$ cat src/rtl/store_unload_pkg.sv
// Shared definitions for the load/store volume controller pair: default volume
// and counter width, plus the drain-side state encoding.
package load_store_pkg;

    localparam int N_DEFAULT     = 100000;
    localparam int CBITS_DEFAULT = 17;

    typedef enum logic [1:0] {
        WAIT_FULL = 2'd0,
        DRAIN     = 2'd1,
        EMPTY     = 2'd2
    } unload_state_t;

endpackage

$ cat src/rtl/store_unload_rise_detect.sv
// Rising-edge detector for a level input: one history register and an AND.
module rise_detect (
    input  logic clk,
    input  logic rst,
    input  logic level_i,
    output logic rise_o
);

    logic level_q;

    always_ff @(posedge clk) begin
        if (rst) begin
            level_q <= 1'b0;
        end else begin
            level_q <= level_i;
        end
    end

    assign rise_o = level_i & ~level_q;

endmodule

$ cat src/rtl/store_unload.sv
// Drain side of the load/store volume controller: on a producer "full" edge it
// captures N units and hands them downstream STEP units per accepted beat.
module store_unload
    import load_store_pkg::*;
#(
    parameter int N     = N_DEFAULT,
    parameter int CBITS = CBITS_DEFAULT,
    parameter int STEP  = 1
) (
    input  logic             clk,
    input  logic             rst,
    input  logic             full_in,
    input  logic             take_ready,
    output logic             take_valid,
    output logic [CBITS-1:0] take_units,
    output logic [CBITS-1:0] vol,
    output logic             sig,
    output logic             overrun
);

    localparam logic [CBITS-1:0] N_C    = CBITS'(N);
    localparam logic [CBITS-1:0] STEP_C = CBITS'(STEP);

    unload_state_t    state_q;
    logic [CBITS-1:0] vol_q;
    logic [CBITS-1:0] units_q;
    logic             valid_q;
    logic             sig_q;
    logic             overrun_q;

    logic             rise;
    logic             fire;
    logic [CBITS-1:0] vol_d;

    function automatic logic [CBITS-1:0] beat_size(input logic [CBITS-1:0] v);
        return (v < STEP_C) ? v : STEP_C;
    endfunction

    rise_detect u_full_rise (
        .clk     (clk),
        .rst     (rst),
        .level_i (full_in),
        .rise_o  (rise)
    );

    assign fire  = valid_q & take_ready;
    // units_q never exceeds vol_q while a beat is offered, so this cannot wrap.
    assign vol_d = vol_q - units_q;

    always_ff @(posedge clk) begin
        if (rst) begin
            state_q   <= WAIT_FULL;
            vol_q     <= '0;
            units_q   <= '0;
            valid_q   <= 1'b0;
            sig_q     <= 1'b0;
            overrun_q <= 1'b0;
        end else begin
            if (rise && (state_q != WAIT_FULL)) begin
                overrun_q <= 1'b1;
            end
            case (state_q)
                WAIT_FULL: begin
                    if (rise) begin
                        vol_q   <= N_C;
                        units_q <= beat_size(N_C);
                        valid_q <= 1'b1;
                        state_q <= DRAIN;
                    end
                end
                DRAIN: begin
                    if (fire) begin
                        vol_q <= vol_d;
                        if (vol_d == '0) begin
                            units_q <= '0;
                            valid_q <= 1'b0;
                            sig_q   <= 1'b1;
                            state_q <= EMPTY;
                        end else begin
                            units_q <= beat_size(vol_d);
                        end
                    end
                end
                EMPTY: begin
                    // Re-arm only once the producer has dropped its full level.
                    if (!full_in) begin
                        sig_q   <= 1'b0;
                        state_q <= WAIT_FULL;
                    end
                end
                default: begin
                    state_q <= WAIT_FULL;
                    valid_q <= 1'b0;
                    sig_q   <= 1'b0;
                end
            endcase
        end
    end

    assign take_valid = valid_q;
    assign take_units = units_q;
    assign vol        = vol_q;
    assign sig        = sig_q;
    assign overrun    = overrun_q;

    a_vol_bounded : assert property (@(posedge clk) disable iff (rst) vol_q <= N_C);
    a_no_empty_beat : assert property (@(posedge clk) disable iff (rst)
        valid_q |-> (vol_q != '0) && (units_q != '0) && (units_q <= vol_q));

endmodule

$ cat config.mk
export PLATFORM = asap7
export DESIGN_NAME = store_unload
export DESIGN_NICKNAME = d
export VERILOG_FILES = /design/src/rtl/store_unload_pkg.sv /design/src/rtl/store_unload_rise_detect.sv /design/src/rtl/store_unload.sv
export SDC_FILE = /design/constraint.sdc
export NUM_CORES = 1
export LEC_CHECK = 0
export BUFFER_PORTS_ARGS = -buffer_cell BUFx3_ASAP7_75t_R
export CAP_MARGIN = 40
export CORE_MARGIN = 1
export CORE_UTILIZATION = 45
export CORNER = BC
export CTS_CLUSTER_DIAMETER = 20
export DETAILED_ROUTE_END_ITERATION = 6
export GPL_ROUTABILITY_DRIVEN = 1
export PLACE_DENSITY = 0.73
export RECOVER_POWER = 50
export SLEW_MARGIN = 20
export SYNTH_ARGS = -nofsm -noshare
export SYNTH_HDL_FRONTEND = slang
export SYNTH_SLANG_ARGS = --single-unit
$ cat constraint.sdc
# times in ps, capacitances in fF
create_clock -name clk -period 204 [get_ports clk]
set_input_delay 10.2 -clock clk [delete_from_list [all_inputs] [get_ports clk]]
set_output_delay 10.2 -clock clk [all_outputs]
set_load 2 [all_outputs]
$ cat asap7_excerpts/config.mk
# Some lines of asap7/config.mk
# A value set with ?= is a default, which the design's own settings replace.
export DONT_USE_CELLS          = *x1p*_ASAP7* *xp*_ASAP7*
export DONT_USE_CELLS          += SDF* ICG*
export PLACE_DENSITY ?= 0.60
export MIN_ROUTING_LAYER       ?= M2
export MIN_CLK_ROUTING_LAYER   ?= M4
export MAX_ROUTING_LAYER       ?= M7
$ cat asap7_excerpts/tech.lef
# Some lines of asap7/lef/asap7_tech_1x_201209.lef
LAYER M2
  TYPE ROUTING ;
  DIRECTION HORIZONTAL ;
  WIDTH 0.018 ;
  PITCH 0.045 0.036 ;
END M2
LAYER M3
  TYPE ROUTING ;
  DIRECTION VERTICAL ;
  PITCH 0.036 ;
  WIDTH 0.018 ;
END M3
LAYER M4
  TYPE ROUTING ;
  DIRECTION HORIZONTAL ;
  PITCH 0.048 ;
  WIDTH 0.024 ;
END M4
LAYER M5
  TYPE ROUTING ;
  DIRECTION VERTICAL ;
  PITCH 0.048 ;
  WIDTH 0.024 ;
END M5
LAYER M6
  TYPE ROUTING ;
  DIRECTION HORIZONTAL ;
  PITCH 0.064 ;
  WIDTH 0.032 ;
END M6
LAYER M7
  TYPE ROUTING ;
  DIRECTION VERTICAL ;
  PITCH 0.064 ;
  WIDTH 0.032 ;
  TYPE ROUTING ;
  DIRECTION VERTICAL ;
END M7
# Some lines of asap7/lef/asap7sc7p5t_28_R_1x_220121a.lef
SITE asap7sc7p5t
  CLASS CORE ;
  SIZE 0.054 BY 0.270 ;
END asap7sc7p5t
$ cat asap7_excerpts/setRC.tcl
# Some lines of asap7/setRC.tcl
# Resistance in kohm and capacitance in fF, per um of wire. Final timing uses extracted values instead.
set_layer_rc -layer M2 -resistance 4.62311E-02 -capacitance 1.84542E-01
set_layer_rc -layer M3 -resistance 3.63251E-02 -capacitance 1.53955E-01
set_layer_rc -layer M4 -resistance 2.03083E-02 -capacitance 1.89434E-01
set_layer_rc -layer M5 -resistance 1.93005E-02 -capacitance 1.71593E-01
set_layer_rc -layer M6 -resistance 1.18619E-02 -capacitance 1.76146E-01
set_layer_rc -layer M7 -resistance 1.25311E-02 -capacitance 1.47030E-01
set_wire_rc -signal -resistance 3.23151E-02 -capacitance 1.73323E-01
set_wire_rc -clock -resistance 5.13971E-02 -capacitance 1.44549E-01
$ cat asap7_excerpts/cells.lib
/* Parts of the Liberty data used for synthesis and timing (excerpt, values as in the source).
   Cells: for some kinds of gate, the type with the most instances after synthesis (run 1). It also
   covers part of the worst setup path after synthesis (run 1). Delay tables are given for some arcs
   of that path, cut to the rows and columns near its slews and loads. Of an arc's conditions, only
   those that set its delay on the path are kept. Units and nominal conditions, the same in each
   file, are given once. Everything else is left out. */
/* asap7/lib/NLDM/asap7sc7p5t_AO_RVT_FF_nldm_211120.lib.gz */
library (asap7sc7p5t_AO_RVT_FF_nldm_211120) {
  delay_model : table_lookup;
  capacitive_load_unit (1,ff);
  leakage_power_unit : "1pW";
  time_unit : "1ps";
  voltage_unit : "1V";
  nom_temperature : 0;
  nom_voltage : 0.77;
  operating_conditions (PVT_0P77V_0C) {
    process : 1;
    temperature : 0;
    voltage : 0.77;
  }
  cell (AO21x1_ASAP7_75t_R) {
    area : 0.08748;
    leakage_power () {
      value : 82.0151;
    }
    pin (Y) {
      direction : output;
      function : "(A1 * A2) + (B)";
      max_capacitance : 46.08;
    }
    pin (A1) {
      direction : input;
      capacitance : 0.620008;
    }
    pin (A2) {
      direction : input;
      capacitance : 0.634173;
    }
    pin (B) {
      direction : input;
      capacitance : 0.634463;
    }
  }
}
/* asap7/lib/NLDM/asap7sc7p5t_INVBUF_RVT_FF_nldm_220122.lib.gz */
library (asap7sc7p5t_INVBUF_RVT_FF_nldm_211120) {
  lu_table_template (delay_template_7x7_x1) {
    variable_1 : input_net_transition;
    variable_2 : total_output_net_capacitance;
  }
  cell (BUFx2_ASAP7_75t_R) {
    area : 0.0729;
    leakage_power () {
      value : 86.9786;
    }
    pin (Y) {
      direction : output;
      function : "A";
      max_capacitance : 92.16;
      timing () {
        related_pin : "A";
        timing_sense : positive_unate;
        timing_type : combinational;
        cell_rise (delay_template_7x7_x1) {
          index_1 ("10, 20");
          index_2 ("5.76, 11.52");
          values ( \
            "20.7855, 28.5441", \
            "23.4934, 31.2509" \
          );
        }
      }
    }
    pin (A) {
      direction : input;
      capacitance : 0.577042;
    }
  }
  cell (INVx1_ASAP7_75t_R) {
    area : 0.04374;
    leakage_power () {
      value : 32.6162;
    }
    pin (Y) {
      direction : output;
      function : "!A";
      max_capacitance : 46.08;
      timing () {
        related_pin : "A";
        timing_sense : negative_unate;
        timing_type : combinational;
        cell_rise (delay_template_7x7_x1) {
          index_1 ("20, 40, 80");
          index_2 ("1.44, 2.88");
          values ( \
            "11.5546, 16.0743", \
            "15.3862, 21.4407", \
            "20.7902, 28.861" \
          );
        }
      }
    }
    pin (A) {
      direction : input;
      capacitance : 0.683716;
    }
  }
}
/* asap7/lib/NLDM/asap7sc7p5t_OA_RVT_FF_nldm_211120.lib.gz */
library (asap7sc7p5t_OA_RVT_FF_nldm_211120) {
  lu_table_template (delay_template_7x7_x1) {
    variable_1 : input_net_transition;
    variable_2 : total_output_net_capacitance;
  }
  cell (OA211x2_ASAP7_75t_R) {
    area : 0.11664;
    pin (Y) {
      direction : output;
      function : "(A1 * B * C) + (A2 * B * C)";
      max_capacitance : 92.16;
      timing () {
        related_pin : "A2";
        timing_sense : positive_unate;
        timing_type : combinational;
        cell_rise (delay_template_7x7_x1) {
          index_1 ("5, 10");
          index_2 ("1.44, 2.88, 5.76");
          values ( \
            "18.9111, 21.8162, 26.5838", \
            "20.1129, 22.9737, 27.7527" \
          );
        }
      }
    }
    pin (A1) {
      direction : input;
      capacitance : 0.541166;
    }
    pin (A2) {
      direction : input;
      capacitance : 0.570419;
    }
    pin (B) {
      direction : input;
      capacitance : 0.437017;
    }
    pin (C) {
      direction : input;
      capacitance : 0.447261;
    }
  }
  cell (OA21x2_ASAP7_75t_R) {
    area : 0.10206;
    pin (Y) {
      direction : output;
      function : "(A1 * B) + (A2 * B)";
      max_capacitance : 92.16;
      timing () {
        related_pin : "B";
        timing_sense : positive_unate;
        timing_type : combinational;
        when : "(A1 * !A2)";
        cell_rise (delay_template_7x7_x1) {
          index_1 ("20, 40, 80");
          index_2 ("1.44, 2.88");
          values ( \
            "18.9316, 21.4773", \
            "21.713, 24.3251", \
            "25.7161, 28.3808" \
          );
        }
      }
    }
    pin (A1) {
      direction : input;
      capacitance : 0.618357;
    }
    pin (A2) {
      direction : input;
      capacitance : 0.64849;
    }
    pin (B) {
      direction : input;
      capacitance : 0.636321;
    }
  }
}
/* asap7/lib/NLDM/asap7sc7p5t_SIMPLE_RVT_FF_nldm_211120.lib.gz */
library (asap7sc7p5t_SIMPLE_RVT_FF_nldm_250407) {
  lu_table_template (delay_template_7x7) {
    variable_1 : input_net_transition;
    variable_2 : total_output_net_capacitance;
  }
  cell (AND4x1_ASAP7_75t_R) {
    area : 0.10206;
    pin (Y) {
      direction : output;
      function : "(A * B * C * D)";
      max_capacitance : 46.08;
      timing () {
        related_pin : "C";
        timing_sense : positive_unate;
        timing_type : combinational;
        cell_rise (delay_template_7x7) {
          index_1 ("10, 20, 40");
          index_2 ("0.72, 1.44, 2.88");
          values ( \
            "21.9798, 24.868, 29.7015", \
            "23.4164, 26.2972, 31.1271", \
            "25.615, 28.5882, 33.5261" \
          );
        }
      }
    }
    pin (A) {
      direction : input;
      capacitance : 0.65759;
    }
    pin (B) {
      direction : input;
      capacitance : 0.613859;
    }
    pin (C) {
      direction : input;
      capacitance : 0.612111;
    }
    pin (D) {
      direction : input;
      capacitance : 0.630056;
    }
  }
  cell (NAND2x1_ASAP7_75t_R) {
    area : 0.08748;
    cell_leakage_power : 73.0228;
    leakage_power () {
      value : 73.0228;
    }
    pin (Y) {
      direction : output;
      function : "(!A) + (!B)";
      max_capacitance : 46.08;
    }
    pin (A) {
      direction : input;
      capacitance : 1.07898;
    }
    pin (B) {
      direction : input;
      capacitance : 1.08055;
    }
  }
  cell (OR2x2_ASAP7_75t_R) {
    area : 0.08748;
    pin (Y) {
      direction : output;
      function : "(A) + (B)";
      max_capacitance : 92.16;
      timing () {
        related_pin : "A";
        timing_sense : positive_unate;
        timing_type : combinational;
        cell_rise (delay_template_7x7) {
          index_1 ("20, 40");
          index_2 ("1.44, 2.88");
          values ( \
            "18.7859, 21.135", \
            "23.0483, 25.4439" \
          );
        }
      }
    }
    pin (A) {
      direction : input;
      capacitance : 0.574119;
    }
    pin (B) {
      direction : input;
      capacitance : 0.572042;
    }
  }
}
/* asap7/lib/NLDM/asap7sc7p5t_SEQ_RVT_FF_nldm_220123.lib */
library (asap7sc7p5t_SEQ_RVT_FF_nldm_220123) {
  lu_table_template (delay_template_7x7) {
    variable_1 : input_net_transition;
    variable_2 : total_output_net_capacitance;
  }
  cell (DFFHQNx1_ASAP7_75t_R) {
    area : 0.2916;
    leakage_power () {
      value : 150.698;
    }
    pin (QN) {
      direction : output;
      function : "IQN";
      max_capacitance : 46.08;
      timing () {
        related_pin : "CLK";
        timing_sense : non_unate;
        timing_type : rising_edge;
        cell_fall (delay_template_7x7) {
          index_1 ("5, 10");
          index_2 ("1.44, 2.88, 5.76");
          values ( \
            "35.789, 41.5655, 50.4255", \
            "37.3171, 43.095, 51.954" \
          );
        }
      }
    }
    pin (CLK) {
      direction : input;
      capacitance : 0.52201;
    }
    pin (D) {
      direction : input;
      capacitance : 0.62135;
    }
    ff (IQN,IQNN) {
      clocked_on : "CLK";
      next_state : "!D";
    }
  }
}
Word level (Yosys, flattened, before mapping)
Index checks and enable logic that the tools add are counted.

word-level totals
  register bits after elaboration = 40
  input bits = 4
  output and inout port bits = 37
  logic and storage cells = 50

operators by class
  reduce and logical (&&, ||, !) cells = 9
  magnitude comparators = 1
  eq/ne operators = 6
  muxes and demuxes = 21
  bitwise operators = 5
  $add $sub $neg = 1

operators by type and width
  kind                   number
  $mux W17               6
  $pmux W17 S2           2
  $logic_not A17 Y1      1
  $lt A17 B1 Y1 const B  1
  $sub A17 B17 Y17       1
  $reduce_and A4 Y1      3
  $mux W2                4
  $ne A2 B2 Y1 const B   4
  $mux W1                6
  $pmux W1 S3            2
  $pmux W2 S3            1
  $reduce_bool A2 Y1     2
  $not A1 Y1             3
  $reduce_and A3 Y1      1
  $and A1 B1 Y1          2
  $eq A2 B1 Y1 const B   1
  $eq A2 B2 Y1 const B   1
  $logic_not A2 Y1       1
  $logic_and A1 B1 Y1    1

Logic depth before layout (Yosys ltp)
Gate-level depths: netlist (run 1).

  depth in word-level cells = 6
  gate-level depth with buffers = 8
  depth with buffers taken out = 6

Cells and area by module
A second synthesis (run 1) with hierarchy kept.

second synthesis, totals
  cell total of the unflattened synthesis = 184
  area total of the unflattened synthesis = 21.695 µm²

modules (own cells, without submodules)
  module        area an instance (µm²)  times used  sequential area each (µm²)  cells an instance
  store_unload  21.054                  1           6.707                       180
  rise_detect   0.642                   1           0.292                       4

Worst setup path after synthesis (run 1)
No wires, ideal clock.

  path type = register to register
  start = register state_q[0]
  end = register vol_q[10], in the netlist vol[10]
  data arrival time = 187.2 ps
  setup slack = 1.6 ps
  library setup time = 15.2 ps
  data required time = 188.8 ps
  clock period less this slack = 202.4 ps
  stages on the path, launching flop included = 8
  path buffers = 2
  cells stage by stage = DFFHQNx1 > INVx1 > AND4x1 > BUFx2 > OR2x2 > BUFx2 > OA21x2 > OA211x2

on the way
  word-level cells in the longest chain between the ends = 3
  elaborated cells on any way between the ends = 7
  classes of those cells = eq/ne (3); mux (1); reduce/logical (3)

RTL lines
  what                                                                        line                text
  start, declared                                                             store_unload.sv:24  unload_state_t state_q;
  start signal, assigned                                                      store_unload.sv:52  state_q <= WAIT_FULL;
  start signal, assigned                                                      store_unload.sv:68  state_q <= DRAIN;
  start signal, assigned                                                      store_unload.sv:78  state_q <= EMPTY;
  $eq A2 B1 Y1 / $logic_not A2 Y1 (equally long branches)                     store_unload.sv:62  case (state_q)
  $ne A2 B2 Y1 (no source line) / $reduce_bool A2 Y1 (equally long branches)  n/a
  $reduce_and A3 Y1 (no source line)                                          n/a
  end signal, assigned                                                        store_unload.sv:73  vol_q <= vol_d;
  end, declared                                                               store_unload.sv:25  logic [CBITS-1:0] vol_q;

Several ways; a longest one is shown, not always the timed one.
A chain may end at the register's enable or synchronous reset.

Worst setup path after layout (run 1)
  start = register vol_q[6], in the netlist vol[6]
  end = register vol_q[16], in the netlist vol[16]

on the way
  word-level cells in the longest chain between the ends = 3

RTL lines
  what              line                text
  $sub A17 B17 Y17  store_unload.sv:48  assign vol_d = vol_q - units_q;
  $mux W17          store_unload.sv:72  if (fire) begin
  $pmux W17 S2      store_unload.sv:62

Every way passes these cells. The select of a mux whose other input is x is not followed.

Cells and area after synthesis (run 1), for the excerpt's cell types
instances and area
  library cell                   number  area of all instances (µm²)
  INVx1                          25      1.094
  DFFHQNx1                       24      6.998
  BUFx2                          22      1.604
  NAND2x1                        14      1.225
  AO21x1                         13      1.137
  OA21x2                         10      1.021
  OA211x2                        7       0.816
  AND4x1                         6       0.612
  OR2x2                          3       0.262
  types not in the excerpt (18)  51      6.094
  all cells                      175     20.864

Slew, load and delay along the worst setup path after synthesis (run 1)
No wires, ideal clock.

launch
  path type = register to register
  clock arrival at the launching flip-flop = 0.0 ps

arc by arc
  library cell  pins     edge in and out  slew at the input (ps)  fanout  output load (fF)  cell delay (ps)
  DFFHQNx1      CLK->QN  rise->fall       0.0                     6       4.55              45.2
  INVx1         A->Y     fall->rise       32.6                    3       2.15              16.7
  AND4x1        C->Y     rise->rise       20.7                    1       0.58              22.9
  BUFx2         A->Y     rise->rise       10.1                    10      7.40              23.0
  OR2x2         A->Y     rise->rise       24.8                    4       2.29              21.2
  BUFx2         A->Y     rise->rise       10.6                    10      7.03              22.7
  OA21x2        B->Y     rise->rise       23.7                    1       0.57              17.9
  OA211x2       A2->Y    rise->rise       6.5                     1       0.62              17.6

end of the path
  data arrival time = 187.2 ps
  data required time = 188.8 ps
  setup slack = 1.6 ps

==> results.ini, run 1 <==
[critical_path]
cp_cell_sequence=AND4x1 > AND5x2 > AND3x4 > AND5x1 > AO211x2 > INVx2
start_kind=flop
slowest_delay_ps=48
worst_path_max_delay_cell=DFFHQNx1
arrival_ps=235
crit_family=simple AND/OR/NAND/NOR gates
worstSetupPathType=reg -> reg
critPathBufInv=1
worstPathRequired_ps=244
end_kind=flop
cp_max_fo=7

[pwr]
pwr-share-comb_pct=27.5
clkPwrFrac_pct=20.0
switchingPower_uw=115
seqPwrFrac_pct=52.5
p_leak_uw=0.0160
ir_drop_mv=3.17
powerDensity_nw_per_um2=14700
report.power.total_uw=368
p_int_uw=254
swShare_pct=31.2

[clock_tree]
cts_resized=0
clock_latency_ps=36
root_buffer=BUFx2
cts_tree=done
cts_sinks=24
cts_buffer_depth=2
hold_buffers=4
cts_buffers=3
path_clk_slew_ps=28
cts_setup_buffers=0
h-tree-depth=1

[sta]
setup_violations=0
min_period_ps=196
post-route-period-util_pct=96.0
relSlewSlack_pct=77.0
hold_viol=0
rsz0062_at_grt=false
drv_slew=0
worst_pin_slew_ps=73.6
clock.fmax_ghz=5.11
fin_tns_setup_ps=0
fin_worst_skew_ps=3.13

[floorplan]
initial_utilization_pct=47.7
design.core.area_sq_um=43.7
dieHeight_um=8.81
dieArea_sq_um=77.6
num_rows=24
die_width_um=8.81
top_level_ports=41

[global_routing]
grt_pass1_wl_um=679
grt_max_degree=14
grt_pass1_vias=1569
track_usage_pct=6.67
gr-total-overflow=0

[placement]
dpl_cell_area_sq_um=24.8
hpwl_um=330
gp_congestion=0.517
portBuffers=24

[route]
vias=1593
viasPerCell=6.06
drc=0
post_drt_wl_per_cell_um=1.60
wirelength_um=420
ant_nets=0
first_pass_iters=2
drt_iter0_drc=12

[cells_and_area]
layout_commonest_cell=BUFx2
post-route-cell-area_sq_um=25.0
antenna_cells=0
drive_gt1_share_pct=40.0
mostFrequentLayoutCells=27 x BUFx2, 25 x INVx1, 24 x DFFHQNx1
syn_to_final_growth_pct=20.0
nets=221
n_fill_cell=259

[logic_synthesis]
netlist-cell-type-count=27
synth_top_area_cell=DFFHQNx1
avgSynthCellArea_sq_um=0.119
syn_inst=175
synth.top_cell.area_share_pct=33.5
synth-seq-cells=24
synth_area_sq_um=20.9
synth_top_cells_by_area=DFFHQNx1 34%, BUFx2 7.7%, NAND2x1 5.9%
yosysSeqAreaShare_pct=33.5
yosys_warnings=1

[min_path]
min_path_type=in -> reg

[run]
drv_cap=0

[run_status]
outcome=finished clean

-- state kept, by name (all words and copies together) (netlist names) --
name                 flops
overrun                  1
sig                      1
state_q                  2
take_units               1
take_valid               1
u_full_rise.level_q      1
vol                     17
-- kinds of logic after synthesis --
| logic type | count (synthesis) | synth area share (%) |
|---|---|---|
| and+or+nand+nor | 54 | 27.3 |
| DFF | 24 | 33.5 |
| other | 1 | 0.210 |
| xor gates and xnor gates | 1 | 0.769 |
| buffers and inverters | 51 | 14.2 |
| AOI/OAI and AO/OA | 44 | 24.0 |
-- Yosys cell counts --
master,n
OR3x1,1
AND3x1,11
NOR2x1,3
OA211x2,7
BUFx3,1
AND4x1,6
AND2x2,8
OAI21x1,2
AOI221x1,1
XNOR2x2,1
OR2x2,3
AO221x1,1
INVx1,25
AOI211x1,3
DFFHQNx1,24
NAND2x2,1
NAND2x1,14
TIELOx1,1
AND5x1,3
OA21x2,10
AOI21x1,6
INVx2,3
AO21x1,13
AND5x2,3
AND3x4,1
AO211x2,1
BUFx2,22
-- area by class of cell --
cell class              count  area, sq um  area share [%]
inverters                  28         1.27            5.07
flip-flops and latches     24         7.00            28.0
well taps                  48         1.40            5.59
multi-input cells          99         10.9            43.4
repair buffers             45         3.59            14.3
clock buffers               3        0.219           0.874
tie cells                  16        0.700            2.80
-- through the flow --
stage,hold slack (ps),utilization (%),instances,worst slack (ps)
4_1_cts,0.117,57.9,263,8.12
6_report,6.02,57.2,263,8.14
2_1_floorplan,13.2,-,190,1.62
5_1_grt,6.76,57.2,263,4.80
3_3_place_gp,28.0,56.7,256,7.13
3_5_place_dp,28.2,56.7,256,2.64
-- tightest hold or removal path: cells and delay by family --
kind	cells	cell delay [ps]
compound gates	1	9
buf+inv	2	35
-- power by group through the flow --
stage / registers, uW / logic [uW] / clock network, uW
floorplan: 202 / 80.8 / 0
global placement: 200 / 100 / 0
detailed placement: 200 / 101 / 0
CTS: 193 / 103 / 73.6
global route: 194 / 105 / 77.3
finish: 193 / 101 / 73.6
-- path summary, 6_finish.rpt --
kind / depth (start not counted) / slack [ps] / end / startpoint
worst max register to register: 6 / 8 / vol[16] / vol[6]
worst max-delay path: 6 / 8 / vol[16] / vol[6]
worst min register to register: 1 / 38 / overrun / overrun
worst min-delay path: 3 / 6 / vol[6] / rst
-- routing by layer --
layer | wire length [um] | GRT usage (%) | vias up | share of wire, %
M7 | 0 | 0 | - | 0
M6 | 0 | 0 | 0 | 0
M5 | 20 | 2.45 | 0 | 4.8
M4 | 38 | 2.39 | 24 | 9.0
M3 | 199 | 13.4 | 92 | 47
M2 | 160 | 14.2 | 838 | 38
M1 | - | - | 639 | -
(Power assumes the default switching activity.)
==> run 2: changes to the inputs <==
Settings changed: CELL_PAD_IN_SITES_DETAIL_PLACEMENT from default to 0, CELL_PAD_IN_SITES_GLOBAL_PLACEMENT from default to 1, CORE_UTILIZATION 45 to 36, PLACE_DENSITY 0.73 to default, PLACE_DENSITY_LB_ADDON from default to 0.1.
==> results.ini, run 2 (synthesized netlist as in run 1, its figures left out) <==
[global_routing]
grt_pass1_wl_um=731
gr-total-overflow=0
grt_pass1_vias=1600
grt_max_degree=14
track_usage_pct=6.29

[route]
drc=0
viasPerCell=5.96
highest_layer=M5
wirelength_um=445
ant_nets=0
wl_m2_um=182
wl_m3_um=207
post_drt_wl_per_cell_um=1.64
drt_iter0_drc=37
dr_wl_m4_um=35
vias=1614
first_pass_iters=4

[placement]
portBuffers=24
gp_congestion=0.509
hpwl_um=342
post-place-cells=262

[critical_path]
crit_top_cell=AND5x2
arrival_ps=232
slowest_delay_ps=42
worstSetupPathType=reg -> reg
r2r-end=take_units[0]
worstPathRequired_ps=240
ff2ff_path_depth=6
crit_start=vol[4]
cp_max_fo=3
end_kind=flop
worst_path_max_delay_cell=DFFHQNx1
cp_cell_sequence=AND4x1 > AND3x1 > AND5x2 > AND5x2 > NAND2x2 > OA211x2
r2r-start=vol[4]
regToRegSetupSlack_ps=8
start_kind=flop
cp-endpoint=take_units[0]

[clock_tree]
path_clk_slew_ps=29
cts_buffer_depth=2
cts_setup_buffers=0
h-tree-depth=1
root_buffer=BUFx2
cts_sinks=24
cts_tree=done
clock_latency_ps=36
cts_buffers=3

[sta]
clock.fmax_ghz=5.10
worst_pin_slew_ps=74.5
rsz0062_at_grt=false
holdWs_ps=6.89
min_period_ps=196
drv_slew=0
hold_viol=0
post-route-period-util_pct=96.1
setup_violations=0
fin_tns_setup_ps=0
fin_worst_skew_ps=2.75
relSlewSlack_pct=76.7

[run]
drv_cap=0

[cells_and_area]
layout_commonest_cell=BUFx2
fin_cells=271
largest_reg_flops=17
syn_to_final_growth_pct=21.5
mostFrequentLayoutCells=29 x BUFx2, 25 x INVx1, 24 x DFFHQNx1
antenna_cells=0
nets=223
drive_gt1_share_pct=40.6

[min_path]
min_path_type=in -> reg

[floorplan]
top_level_ports=41
design.core.area_sq_um=55.1
initial_utilization_pct=37.9
num_rows=27
dieHeight_um=9.61
dieArea_sq_um=92.4
die_width_um=9.61

[run_status]
outcome=finished clean

[pwr]
swShare_pct=31.3
ir_drop_mv=2.59
report.power.total_uw=369
powerDensity_nw_per_um2=14600
p_int_uw=253
clkPwrFrac_pct=20.1
p_leak_uw=0.0161
seqPwrFrac_pct=52.4
pwr-share-comb_pct=27.5
switchingPower_uw=116

run 2: power by group through the flow:
stage / sequential (uW) / combinational [uW] / clock (uW)
floorplan: 202 / 80.8 / 0
global placement: 200 / 100 / 0
detailed placement: 200 / 101 / 0
CTS: 193 / 104 / 76.5
global route: 194 / 107 / 79.1
finish: 193 / 102 / 74.2
run 2: worst min path at each step:
| stage | startpoint | endpoint | cells after the start |
|---|---|---|---|
| 2_1_floorplan | full_in | u_full_rise.level_q | 1 |
| 3_3_place_gp | full_in | u_full_rise.level_q | 2 |
| 3_5_place_dp | full_in | u_full_rise.level_q | 2 |
| 4_1_cts | take_ready | take_valid | 4 |
| 5_1_grt | take_ready | take_valid | 4 |
| 6_report | take_ready | take_valid | 4 |
run 2: what timing repair did:
item                      CTS  global route
hold endpoints to repair   12             0
gates resized for setup     0             0
hold buffers                6             0
run 2: routing by layer:
| metal | up-vias | track usage, % |
|---|---|---|
| M1 | 643 | - |
| M2 | 854 | 14.0 |
| M3 | 90 | 12.5 |
| M4 | 27 | 1.87 |
| M5 | 0 | 2.19 |
| M6 | 0 | 0 |
| M7 | - | 0 |
run 2: worst max-delay path, delay by kind of cell (launching register included):
family / cells / cell delay (ps)
compound gates: 1 / 27
flops: 1 / 42
simple gates: 5 / 126
run 2: area by class of cell:
cell class	instances	area, sq um
Clock buffer	3	0.219
Fill cell	313	29.8
Inverter	28	1.27
Multi-Input combinational cell	99	10.9
Sequential cell	24	7.00
Tap cell	54	1.57
Tie cell	16	0.700
Timing Repair Buffer	47	3.73
run 2: stage by stage:
step	area [sq um]	utilization, %	setup slack [ps]
finish	25.4	46.0	7.92
global route	25.4	46.0	2.85
CTS	25.6	46.5	7.13
detailed placement	25.0	45.3	3.37
global placement	25.0	45.3	5.87
floorplan	21.5	-	1.62
==> run 3: changes to the inputs <==
Settings changed: MAX_ROUTING_LAYER from default to M5.
==> results.ini, run 3 (synthesized netlist as in run 1, its figures left out) <==
[clock_tree]
cts_buffers=3
h-tree-depth=1
cts_buffer_depth=2
cts_setup_buffers=0
path_clk_slew_ps=32
cts_tree=done
clock_latency_ps=37
cts_resized=0
root_buffer=BUFx2
cts_sinks=24
hold_buffers=6

[critical_path]
worstSetupPathType=reg -> reg
slowest_delay_ps=43
crit_start=vol[4]
worst_path_max_delay_cell=DFFHQNx1
start_kind=flop
r2r-start=vol[4]
worstPathRequired_ps=241
cp_max_fo=3
end_kind=flop
r2r-end=take_units[0]
cp_cell_sequence=AND4x1 > AND3x1 > AND5x2 > AND5x2 > NAND2x2 > OA211x2
crit_top_cell=AND5x2
regToRegSetupSlack_ps=8
ff2ff_path_depth=6
arrival_ps=234

[global_routing]
grt_pass1_vias=1642
grt_max_degree=14
gr-total-overflow=0
track_usage_pct=8.19
grt_pass1_wl_um=726

[sta]
fin_worst_skew_ps=3.02
hold_viol=0
post-route-period-util_pct=96.2
rsz0062_at_grt=false
setup_violations=0
final.setup.worst_slack_ps=7.80
drv_slew=0
worst_pin_slew_ps=77.2
clock.fmax_ghz=5.10
fin_tns_setup_ps=0
min_period_ps=196
relSlewSlack_pct=75.9

[route]
wl_m2_um=180
ant_nets=0
first_pass_iters=3
wirelength_um=449
post_drt_wl_per_cell_um=1.65
viasPerCell=5.87
wl_m3_um=215
drt_iter0_drc=24
vias=1597
dr_wl_m4_um=34
drc=0

[placement]
gp_congestion=0.546
hpwl_um=343
dpl_worst_slack_ps=3.39
portBuffers=24

[floorplan]
design.core.area_sq_um=55.1
die_width_um=9.61
dieArea_sq_um=92.4
initial_utilization_pct=37.9
num_rows=27
top_level_ports=41
dieHeight_um=9.61

[pwr]
p_leak_uw=0.0161
pwr-share-comb_pct=26.3
powerDensity_nw_per_um2=15200
seqPwrFrac_pct=50.1
ir_drop_mv=2.95
clkPwrFrac_pct=23.6
switchingPower_uw=121
swShare_pct=31.3
p_int_uw=265

[cells_and_area]
nets=223
syn_to_final_growth_pct=22.1
n_fill_cell=322
largest_reg_flops=17
layout_commonest_cell=BUFx2
seqCellArea_sq_um=7.00
multi_input_area_sq_um=10.9
antenna_cells=0
drive_gt1_share_pct=40.8
mostFrequentLayoutCells=29 x BUFx2, 25 x INVx1, 24 x DFFHQNx1

[run_status]
outcome=finished clean

[min_path]
worstHoldEndpoint=take_valid
min_from=take_ready
min_path_type=in -> reg
whs_path_depth=4

[run]
drv_cap=0

-- run 3: changes by cell type in the layout (fill, tap and decap cells not counted) --
cell / delta
BUFx4f: +1
-- run 3: power by group through the flow --
stage / logic (uW) / clock network [uW] / registers (uW)
5_1_grt: 106 / 94.9 / 194
2_1_floorplan: 80.8 / 0 / 202
4_1_cts: 104 / 91.0 / 194
6_report: 101 / 91.1 / 194
3_3_place_gp: 100 / 0 / 200
3_5_place_dp: 101 / 0 / 200
-- run 3: worst max path at each step --
stage	to	slack, ps	cells past startpoint
final	take_units[0]	8	6
after global routing	take_units[0]	3	6
after CTS	take_units[0]	7	6
after detailed placement	take_units[0]	3	6
after global placement	take_units[0]	6	6
after floorplan	vol[10]	2	7
-- run 3: per-stage QoR --
stage	instances	hold WS (ps)	cell area, sq um	util [%]	total power [uW]
2_1_floorplan	190	13.2	21.5	-	283
3_3_place_gp	262	27.8	25.0	45.3	301
3_5_place_dp	262	28.2	25.0	45.3	301
4_1_cts	272	4.98	25.8	46.7	388
5_1_grt	272	5.96	25.5	46.2	395
6_report	272	5.18	25.5	46.2	386
-- run 3: layer usage --
layer / up-vias / share of wire (%) / global-route usage [%]
M7: - / 0 / -
M1: 644 / - / -
M4: 27 / 7.6 / 1.82
M2: 843 / 40 / 13.4
M3: 83 / 48 / 13.0
M5: 0 / 4.0 / 2.24
M6: 0 / 0 / -
-- run 3: worst max-delay path: cells and delay by family (launching register included) --
| kind | cells | cell delay [ps] |
|---|---|---|
| AND/OR/NAND/NOR | 5 | 126 |
| flip-flops | 1 | 43 |
| AO/OA/AOI/OAI | 1 | 27 |
-- run 3: layout make-up --
| cell class | instances | share of cell area [%] |
|---|---|---|
| sequential | 24 | 27.5 |
| tap | 54 | 6.18 |
| multi-input combinational | 99 | 42.6 |
| tie | 16 | 2.75 |
| inverter | 28 | 4.98 |
| clock buffer | 4 | 1.32 |
| timing repair buffer | 47 | 14.7 |
